===== src/rtl/pipebomb_pkg.sv =====
// rtl/pipebomb_pkg.sv - shared ITCH instruction types and ingress arbiter types
package pipebomb_pkg;

    typedef enum logic [3:0] {
        ITCH_NOP    = 4'h0,
        ITCH_ADD    = 4'h1,
        ITCH_EXEC   = 4'h2,
        ITCH_CANCEL = 4'h3,
        ITCH_DELETE = 4'h4
    } opcode_t;

    typedef struct packed {
        logic          valid;
        opcode_t       opcode;
        logic          last_in_bundle;
        logic [15:0]   payload;
    } inst_t;

    // Two-state ingress FSM, kept as plain constants for legacy tools.
    typedef logic [0:0] ingress_state_t;
    localparam ingress_state_t IDLE = 1'b0;
    localparam ingress_state_t LOCK = 1'b1;

    typedef struct packed {
        inst_t       d;
        logic [3:0]  chan;
    } out_beat_t;

    // Channel index visited at scan position off when the scan starts at base.
    function automatic int rr_index(input int base, input int off, input int n);
        return (base + off) % n;
    endfunction

endpackage


===== src/rtl/pipebomb_mc_ingress_msg_fifo.sv =====
// rtl/pipebomb_mc_ingress_msg_fifo.sv - per-channel message FIFO with one-cycle write-to-read latency
module msg_fifo #(
    parameter type T     = logic [7:0],
    parameter int  DEPTH = 32
) (
    input  logic clk,
    input  logic rstn,
    input  logic push,
    input  T     din,
    output logic full,
    input  logic pop,
    output T     dout,
    output logic empty,
    output logic overflow
);
    localparam int AW = $clog2(DEPTH);

    T           mem_q [DEPTH];
    logic [AW:0] wr_q, wr_d, rd_q, rd_d, wr_vis_q, wr_vis_d;
    logic        do_push, do_pop;

    // Full uses the live write pointer; empty uses the delayed one so a new
    // entry only becomes poppable the cycle after it was written.
    always_comb begin
        full     = (wr_q[AW] != rd_q[AW]) && (wr_q[AW-1:0] == rd_q[AW-1:0]);
        empty    = (wr_vis_q == rd_q);
        do_push  = push && !full;
        do_pop   = pop && !empty;
        overflow = push && full;
        dout     = mem_q[rd_q[AW-1:0]];
        wr_d     = do_push ? wr_q + 1'b1 : wr_q;
        rd_d     = do_pop ? rd_q + 1'b1 : rd_q;
        wr_vis_d = wr_q;
    end

    // Pointer registers; reset flushes the queue.
    always_ff @(posedge clk or negedge rstn) begin
        if (!rstn) begin
            wr_q     <= '0;
            rd_q     <= '0;
            wr_vis_q <= '0;
        end else begin
            wr_q     <= wr_d;
            rd_q     <= rd_d;
            wr_vis_q <= wr_vis_d;
        end
    end

    // Storage array, no reset needed.
    always_ff @(posedge clk) begin
        if (do_push) mem_q[wr_q[AW-1:0]] <= din;
    end

endmodule


===== src/rtl/pipebomb_mc_ingress.sv =====
// rtl/pipebomb_mc_ingress.sv - multi-channel bundle-granular round-robin ingress arbiter
module pipebomb_mc_ingress
    import pipebomb_pkg::*;
#(
    parameter int N_CHAN     = 4,
    parameter int FIFO_DEPTH = 32,
    parameter bit DROP_NOP   = 1'b1,
    parameter int TIMEOUT    = 255,
    localparam int CW        = (N_CHAN > 1) ? $clog2(N_CHAN) : 1,
    localparam int IW        = $bits(inst_t)
) (
    input  logic                 clk,
    input  logic                 rst,
    input  logic [N_CHAN-1:0]    s_v,
    output logic [N_CHAN-1:0]    s_r,
    input  logic [N_CHAN*IW-1:0] s_inst,
    output logic                 m_v,
    input  logic                 m_r,
    output inst_t                m_d,
    output logic [CW-1:0]        m_chan,
    output logic                 bundle_abort,
    output logic [CW-1:0]        abort_chan,
    output logic [31:0]          nop_drop_cnt
);
    logic [N_CHAN-1:0] fifo_full, fifo_empty, fifo_push, fifo_pop;
    inst_t             fifo_dout [N_CHAN];

    ingress_state_t state_q, state_d;
    logic [CW-1:0]  grant_q, grant_d, rr_q, rr_d, abort_chan_q, abort_chan_d;
    logic [15:0]    idle_cnt_q, idle_cnt_d;
    logic           out_v_q, out_v_d, abort_q, abort_d;
    out_beat_t      out_beat_q, out_beat_d;
    logic [31:0]    nop_cnt_q, nop_cnt_d;

    logic           scan_found, pop, head_empty;
    logic [CW-1:0]  scan_idx, next_rr;
    inst_t          head;

    assign s_r       = ~fifo_full & {N_CHAN{~rst}};
    assign fifo_push = s_v & s_r;

    for (genvar c = 0; c < N_CHAN; c++) begin : g_fifo
        msg_fifo #(.T(inst_t), .DEPTH(FIFO_DEPTH)) u_fifo (
            .clk      (clk),
            .rstn     (~rst),
            .push     (fifo_push[c]),
            .din      (s_inst[c*IW +: IW]),
            .full     (fifo_full[c]),
            .pop      (fifo_pop[c]),
            .dout     (fifo_dout[c]),
            .empty    (fifo_empty[c]),
            .overflow ()
        );
    end

    // First non-empty channel at or after the round-robin pointer.
    always_comb begin
        scan_found = 1'b0;
        scan_idx   = rr_q;
        for (int i = 0; i < N_CHAN; i++) begin
            if (!scan_found && !fifo_empty[CW'(rr_index(int'(rr_q), i, N_CHAN))]) begin
                scan_found = 1'b1;
                scan_idx   = CW'(rr_index(int'(rr_q), i, N_CHAN));
            end
        end
    end

    // Arbiter FSM, drop filter, output register, idle timeout and counters.
    always_comb begin
        state_d      = state_q;
        grant_d      = grant_q;
        rr_d         = rr_q;
        idle_cnt_d   = idle_cnt_q;
        out_v_d      = out_v_q;
        out_beat_d   = out_beat_q;
        abort_d      = 1'b0;
        abort_chan_d = abort_chan_q;
        nop_cnt_d    = nop_cnt_q;
        pop          = 1'b0;
        fifo_pop     = '0;
        head         = fifo_dout[grant_q];
        head_empty   = fifo_empty[grant_q];
        next_rr      = (grant_q == CW'(N_CHAN - 1)) ? '0 : grant_q + 1'b1;

        if (out_v_q && m_r) out_v_d = 1'b0;

        case (state_q)
            IDLE: begin
                if (scan_found) begin
                    grant_d    = scan_idx;
                    state_d    = LOCK;
                    idle_cnt_d = '0;
                end
            end
            LOCK: begin
                if (!head_empty && (!out_v_q || m_r)) begin
                    pop               = 1'b1;
                    fifo_pop[grant_q] = 1'b1;
                    idle_cnt_d        = '0;
                    if (DROP_NOP && !head.last_in_bundle &&
                        (head.opcode == ITCH_NOP || !head.valid)) begin
                        if (nop_cnt_q != 32'hFFFF_FFFF) nop_cnt_d = nop_cnt_q + 32'd1;
                    end else begin
                        out_v_d         = 1'b1;
                        out_beat_d.d    = head;
                        out_beat_d.chan = 4'(grant_q);
                    end
                    if (head.last_in_bundle) begin
                        state_d = IDLE;
                        rr_d    = next_rr;
                    end
                end else if (head_empty) begin
                    idle_cnt_d = (idle_cnt_q == 16'hFFFF) ? idle_cnt_q : idle_cnt_q + 16'd1;
                    if ({1'b0, idle_cnt_q} + 17'd1 >= 17'(TIMEOUT)) begin
                        abort_d      = 1'b1;
                        abort_chan_d = grant_q;
                        state_d      = IDLE;
                        rr_d         = next_rr;
                        idle_cnt_d   = '0;
                    end
                end
            end
            default: state_d = IDLE;
        endcase
    end

    // State registers; reset drops any in-flight beat without an abort pulse.
    always_ff @(posedge clk or posedge rst) begin
        if (rst) begin
            state_q      <= IDLE;
            grant_q      <= '0;
            rr_q         <= '0;
            idle_cnt_q   <= '0;
            out_v_q      <= 1'b0;
            out_beat_q   <= '0;
            abort_q      <= 1'b0;
            abort_chan_q <= '0;
            nop_cnt_q    <= '0;
        end else begin
            state_q      <= state_d;
            grant_q      <= grant_d;
            rr_q         <= rr_d;
            idle_cnt_q   <= idle_cnt_d;
            out_v_q      <= out_v_d;
            out_beat_q   <= out_beat_d;
            abort_q      <= abort_d;
            abort_chan_q <= abort_chan_d;
            nop_cnt_q    <= nop_cnt_d;
        end
    end

    assign m_v          = out_v_q;
    assign m_d          = out_beat_q.d;
    assign m_chan       = CW'(out_beat_q.chan);
    assign bundle_abort = abort_q;
    assign abort_chan   = abort_chan_q;
    assign nop_drop_cnt = nop_cnt_q;

endmodule


===== config.mk =====
export PLATFORM = ihp-sg13g2
export DESIGN_NAME = pipebomb_mc_ingress
export DESIGN_NICKNAME = d
export VERILOG_FILES = /design/src/rtl/pipebomb_pkg.sv /design/src/rtl/pipebomb_mc_ingress_msg_fifo.sv /design/src/rtl/pipebomb_mc_ingress.sv
export SDC_FILE = /design/constraint.sdc
export NUM_CORES = 2
export LEC_CHECK = 0
export CAP_MARGIN = 20
export CORE_UTILIZATION = 50
export CTS_BUF_LIST = sg13g2_buf_4 sg13g2_buf_8 sg13g2_buf_16
export CTS_CLUSTER_SIZE = 6
export DETAILED_ROUTE_END_ITERATION = 8
export DONT_BUFFER_PORTS = 1
export PLACE_DENSITY_LB_ADDON = 0.08
export SLEW_MARGIN = 10
export SYNTH_ARGS = -nofsm -noshare
export SYNTH_HDL_FRONTEND = slang
export SYNTH_SLANG_ARGS = --single-unit

===== constraint.sdc =====
create_clock -name clk -period 4.8 [get_ports clk]
set_input_delay 0.96 -clock clk [delete_from_list [all_inputs] [get_ports clk]]
set_output_delay 0.96 -clock clk [all_outputs]
set_load 0.05 [all_outputs]

# Word level (Yosys, flattened, before mapping)
# Memory sizes are Yosys's and may differ from the RTL's.
# Cells that the tools add are included.
[op_classes]
add_sub_neg = 15
n_lt_le_gt_ge = 8
eq_ne = 19
muxes = 61
bitwise = 8
reduce_logical = 47
[op_table]
columns = ["cell", "count"]
rows = [
  ["$mux W16", 5],
  ["$add A6 B1 Y6 const B", 8],
  ["$bmux W22 S2", 1],
  ["$mux W22", 2],
  ["$mux W1", 35],
  ["$add A32 B1 Y32 const B", 1],
  ["$ne A32 B32 Y1 const B", 1],
  ["$pmux W16 S2", 1],
  ["$eq A6 B6 Y1", 4],
  ["$eq A5 B5 Y1", 4],
  ["$logic_and A1 B1 Y1", 19],
  ["$add A16 B1 Y17 const B", 1],
  ["$ge A17 B8 Y1 const B", 1],
  ["$logic_not A1 Y1", 17],
  ["$add A16 B1 Y16 const B", 1],
  ["$eq A16 B16 Y1 const B", 1],
  ["$lt A2 B4 Y1 const B", 4],
  ["$mux W2", 8],
  ["$reduce_and A4 Y1", 3],
  ["$bmux W1 S2", 5],
  ["$and A4 B4 Y4", 2],
  ["$mux W4", 2],
  ["$reduce_and A3 Y1", 2],
  ["$add A2 B1 Y2 const B", 2],
  ["18 further kinds", 28],
]
[word_totals]
register_bits = 153
ram_bits = 2816
inputBits = 95
out_inout_bits = 64
n_memories = 4
[mem_list]
columns = ["name", "words", "width", "read_ports", "rd_clocked_by_memory_dff", "wr", "line_no", "text"]
rows = [
  ["g_fifo[0].u_fifo.mem_q", 32, 22, 1, 0, 1, "pipebomb_mc_ingress_msg_fifo.sv:18", "T mem_q [DEPTH];"],
  ["g_fifo[1].u_fifo.mem_q", 32, 22, 1, 0, 1, "pipebomb_mc_ingress_msg_fifo.sv:18", ""],
  ["g_fifo[2].u_fifo.mem_q", 32, 22, 1, 0, 1, "pipebomb_mc_ingress_msg_fifo.sv:18", ""],
  ["g_fifo[3].u_fifo.mem_q", 32, 22, 1, 0, 1, "pipebomb_mc_ingress_msg_fifo.sv:18", ""],
]

# Longest topological paths before layout
[logic_depth]
ltp_word = 15
depth_mapped = 15
depth_no_buf = 9

# Hierarchy
# Synthesis repeated with hierarchy kept, for this count alone.
[hier_totals]
cells_unflattened = 9239
hier_area_um2 = 256917.8
[modules_own_cells]
columns = ["module", "n_inst", "cells_each", "area_per_inst_um2", "seq_area_each_um2"]
rows = [
  ["msg_fifo (g_fifo[1].u_fifo ...)", 3, 2081, 62349.7, 35369.9],
  ["msg_fifo (g_fifo[0].u_fifo)", 1, 2666, 62692.9, 35369.9],
  ["pipebomb_mc_ingress", 1, 330, 7175.9, 3576.2],
]

# Worst setup path before layout
# No wires, ideal clock.
[synth_timing]
path_type = "input -> register"
startpoint = "input rst"
endpoint = "memory g_fifo[1].u_fifo.mem_q[2][10] (netlist bit)"
arrival_time_ps = 2203
t_required_ps = 4678
setup_slack_ps = 2475
stages = 11
path_cell_list = "buf_1 -> a21oi_2 -> nand2_2 -> nor2_1 -> buf_4 -> nand2_1 -> buf_2 -> nor4_2 -> buf_4 -> buf_8 -> mux2_1"
[synth_via]
elab_chain_cells = 6
[synth_rtl]
columns = ["element", "line_no", "text"]
rows = [
  ["from (decl)", "pipebomb_mc_ingress.sv:13", "input logic rst,"],
  ["$not A1 Y1", "--", ""],
  ["$and A4 B4 Y4", "pipebomb_mc_ingress.sv:39", "assign s_r = ~fifo_full & {N_CHAN{~rst}};"],
  ["net s_r[1]", "pipebomb_mc_ingress.sv:15", "output logic [N_CHAN-1:0] s_r,"],
  ["$and A4 B4 Y4", "pipebomb_mc_ingress.sv:40", "assign fifo_push = s_v & s_r;"],
  ["$logic_and A1 B1 Y1", "pipebomb_mc_ingress_msg_fifo.sv:27", "do_push = push && !full;"],
  ["$mux W1", "pipebomb_mc_ingress_msg_fifo.sv:51", "if (do_push) mem_q[wr_q[AW-1:0]] <= din;"],
  ["$mux W1 (implied by the code)", "pipebomb_mc_ingress_msg_fifo.sv:51", ""],
  ["to (decl)", "pipebomb_mc_ingress_msg_fifo.sv:18", ""],
]
# The timed path passes the listed nets, and every way through them passes these cells.

# Worst setup path in the final report
[layout_timing]
startpoint = "register g_fifo[2].u_fifo.rd_q[2]"
endpoint = "memory g_fifo[2].u_fifo.mem_q[2][16] (netlist bit)"
[layout_via]
elab_chain_cells = 8
[layout_rtl]
columns = ["element", "line_no", "text"]
rows = [
  ["from (decl)", "pipebomb_mc_ingress_msg_fifo.sv:19", "logic [AW:0] wr_q, wr_d, rd_q, rd_d, wr_vis_q, wr_vis_d;"],
  ["from (signal assigned)", "pipebomb_mc_ingress_msg_fifo.sv:44", "rd_q <= rd_d;"],
  ["$eq A5 B5 Y1", "pipebomb_mc_ingress_msg_fifo.sv:25", "full = (wr_q[AW] != rd_q[AW]) && (wr_q[AW-1:0] == rd_q[AW-1:0]);"],
  ["$logic_and A1 B1 Y1", "pipebomb_mc_ingress_msg_fifo.sv:25", ""],
  ["$not A4 Y4", "pipebomb_mc_ingress.sv:39", ""],
  ["$and A4 B4 Y4", "pipebomb_mc_ingress.sv:39", ""],
  ["net s_r[2]", "pipebomb_mc_ingress.sv:15", ""],
  ["$and A4 B4 Y4", "pipebomb_mc_ingress.sv:40", ""],
  ["$logic_and A1 B1 Y1", "pipebomb_mc_ingress_msg_fifo.sv:27", ""],
  ["$mux W1", "pipebomb_mc_ingress_msg_fifo.sv:51", ""],
  ["$mux W1 (implied by the code)", "pipebomb_mc_ingress_msg_fifo.sv:51", ""],
  ["to (decl)", "pipebomb_mc_ingress_msg_fifo.sv:18", ""],
]
# The timed path passes the listed nets, and every way through them passes these cells.

==> results.yml <==
run_status:
  status: "finished with violations"
  violations: "fanout limit"
cts:
  post-cts-setup-buffers: 0
  tritoncts.num_buffers: 691
  worstSkewPairLatency_ps: 540
  post_cts_resized: 0
  cts_tree: "done"
  cts_hold_buf: 0
  cts_max_level: 7
  cts.path.max_buffers: 5
  cts_root_buffer: "buf_16"
  clk_pin_slew_ps: 20
  cts_sinks: 2961
drt:
  via_per_inst: 6.29
  drtPass1Iterations: 5
  drt_iter0_drc: 3094
  vias: 74012
  drt_wl_total_um: 499000
  wl_per_cell_um: 42.4
  postRouteAntennaNets: 0
  drcViolationCount: 0
pwr:
  swShare_pct: 20.2
  pwr-share-seq_pct: 48.0
  internal_power_uw: 79900
  power_uw: 100000
  p_leak_uw: 15.2
  clkPwrFrac_pct: 30.3
  switchingPower_uw: 20300
  powerDensity_nw_per_um2: 337
  combinationalPowerShare_pct: 21.7
  ir_drop_mv: 7.61
yosys:
  yosysTopAreaCell: "dfrbpq_1"
  avgSynthCellArea_um2: 29.4
  yosys_register_bits: 2961
  synth_warnings: 1
  synth.top_cell.area_share_pct: 57.4
  yosysUniqueCellTypes: 39
  syn-cell-area_um2: 253000
  seq_area_frac_synth_pct: 57.4
  synth_cells: 8602
  yosys-top-cells-area: "dfrbpq_1 (57%), mux2_1 (21%), mux4_1 (13%)"
worst_setup_path:
  critical_path_class: "reg -> reg"
  end_kind: "register"
  cp_common_cell: "buf_1"
  slowest_delay_ps: 820
  cp-startpoint: "g_fifo[2].u_fifo.rd_q[2]"
  crit_fanout: 8
  startpoint_type: "register"
  cp_cell_sequence: "buf_1 -> xor2_1 -> nor4_1 -> a21oi_2 -> nand2_2 -> nor2_1 -> nand2_1 -> nor4_2 -> buf_1 -> mux2_1"
  crit_required_ps: 5220
  cp_slowest_cell: "nor4_2"
  cp_data_arrival_time_ps: 4080
  r2r_start: "g_fifo[2].u_fifo.rd_q[2]"
sta:
  setup_viol: 0
  fin_ws_ps: 1140
  skew_ps: 16.1
  timing.fmax_mhz: 273
  fin_crit_sh_pct: 76.3
  fin_setup_tns_ps: 0
  rsz0062_at_grt: "no"
  drv_fanout: 4
  report.final.slew_viol_count: 0
  worst_pin_slew_ps: 1130
  final-hold-violation-count: 0
  fin_crit_ps: 3660
  maxSlewHeadroom_pct: 54.8
placement:
  port-buffer-count: 0
  dpl.hpwl_um: 361000
  place_ws_ps: 1070
  placedCellCount: 11060
  place_congestion: 0.462
  dpl-instance-area_um2: 265000
finish:
  fin_cells: 11774
  layout.nets: 11848
  syn_to_final_growth_pct: 17.7
  drive_gt1_share_pct: 7.32
  seqCellArea_um2: 145000
  multi_input_area_um2: 93900
  stdcell_area_um2: 297000
  final_common_cell: "mux2_1"
  final_cell_mix: "mux2_1 (2968), dfrbpq_1 (2961), tiehi (2816)"
  fillers: 22951
global_route:
  grtUsageTotal_pct: 11.4
  grt_start_max_net_pins: 33
  grt_pass1_wl_um: 718000
  grt_use_metal4_pct: 0.121
  grtUsagemetal2_pct: 25.6
  gr-total-overflow: 0
  grt_pass1_vias: 82781
  antenna_found_initial: 7
  busiest_layer: "Metal2"
  metal3_usage_pct: 20.3
floorplanning:
  core_um2: 502000
  start_util_pct: 50.3
  dieArea_um2: 556000
  tap_cells: 0
  die_x_um: 746
  die_y_um: 746
  ios: 159
  num_rows: 187
hold_path:
  hp-start: "g_fifo[1].u_fifo.wr_q[5]"
  hp-class: "reg -> reg"
job:
  drv_cap: 0
==> routing by layer <==
metal,vias up,wire [µm]
Metal5,-,493
Metal4,8,5530
Metal3,649,241000
Metal1,38379,-
Metal2,34976,252000
==> final cells by class <==
class	instances	area share [%]
multi-input cells	4489	31.6
inverters	44	0.0823
clock buffers	710	10.8
flip-flops and latches	2961	48.8
diodes	4	0.00732
tie cells	2816	6.87
repair buffers	750	1.89
==> critical path: cells and delay by family, from the launching register on <==
| kind | cells | cell delay (ps) |
|---|---|---|
| AOI/OAI and AO/OA | 1 | 330 |
| xor gates and xnor gates | 1 | 210 |
| buffers and inverters | 2 | 900 |
| DFF | 1 | 290 |
| muxes | 1 | 230 |
| and+or+nand+nor | 5 | 1580 |
==> power groups by stage <==
stage / clock (µW) / combinational, µW / sequential, µW
6_report: 30300 / 21700 / 48100
5_1_grt: 31500 / 23200 / 48800
4_1_cts: 30500 / 22000 / 48200
3_5_place_dp: 0 / 21800 / 48400
3_3_place_gp: 0 / 21700 / 48100
2_1_floorplan: 0 / 18700 / 46900
==> final timing paths <==
| check | slack (ps) | cells after the start | to |
|---|---|---|---|
| max in group asynchronous | 2880 | 5 | g_fifo[0].u_fifo.wr_q[0] |
| worst min register to register | 230 | 0 | g_fifo[1].u_fifo.wr_vis_q[5] |
| worst max-delay path | 1140 | 10 | g_fifo[2].u_fifo.mem_q[2][16] |
| min in group asynchronous | 1010 | 2 | g_fifo[3].u_fifo.wr_q[5] |
| worst min-delay path | 230 | 0 | g_fifo[1].u_fifo.wr_vis_q[5] |
| worst max register to register | 1140 | 10 | g_fifo[2].u_fifo.mem_q[2][16] |
==> flip-flops by register name, indices dropped and copies added, names as in the netlist, 8 cells and up <==
signal,cells
idle_cnt_q,8
g_fifo.u_fifo.wr_vis_q,24
m_d,22
nop_drop_cnt,32
g_fifo.u_fifo.rd_q,24
g_fifo.u_fifo.wr_q,24
g_fifo.u_fifo.mem_q,2816
==> Yosys cell counts <==
cell / number
dfrbpq_1: 2961
nor3_2: 23
nor4_1: 14
nand3_1: 59
inv_1: 41
a21oi_2: 5
a22oi_1: 7
xor2_1: 61
tiehi: 1
inv_2: 3
or2_1: 11
nand4_1: 19
buf_1: 489
and4_1: 5
a21oi_1: 9
and2_2: 1
nor2_1: 125
nor2b_1: 20
a21o_1: 3
o21ai_1: 43
nor4_2: 19
or4_1: 4
nand2b_1: 20
nor3_1: 30
or3_1: 3
and2_1: 18
and3_1: 6
nand2b_2: 1
buf_2: 276
buf_16: 30
buf_8: 162
nor2_2: 14
mux4_1: 871
mux2_1: 2968
nand2_1: 55
nor2b_2: 4
xnor2_1: 61
buf_4: 150
nand2_2: 10
==> cell families (layout without fill, tap and decap cells) <==
| logic type | after synthesis | count (layout) | share of synthesized area, % |
|---|---|---|---|
| AND/OR/NAND/NOR | 461 | 461 | 1.77 |
| XOR/XNOR | 122 | 122 | 0.701 |
| multiplexers | 3839 | 3839 | 34.4 |
| flip-flops | 2961 | 2961 | 57.4 |
| buffers and inverters | 1151 | 1504 | 5.41 |
| AO/OA/AOI/OAI | 67 | 67 | 0.261 |
| other | 1 | 2820 | 0.00287 |
==> through the flow <==
step	utilization, %	hold slack (ps)
2_1_floorplan	-	191
3_3_place_gp	52.8	227
3_5_place_dp	52.8	229
4_1_cts	59.2	234
5_1_grt	59.2	240
6_report	59.2	234
No activity file was read; power rests on OpenSTA's default activity.
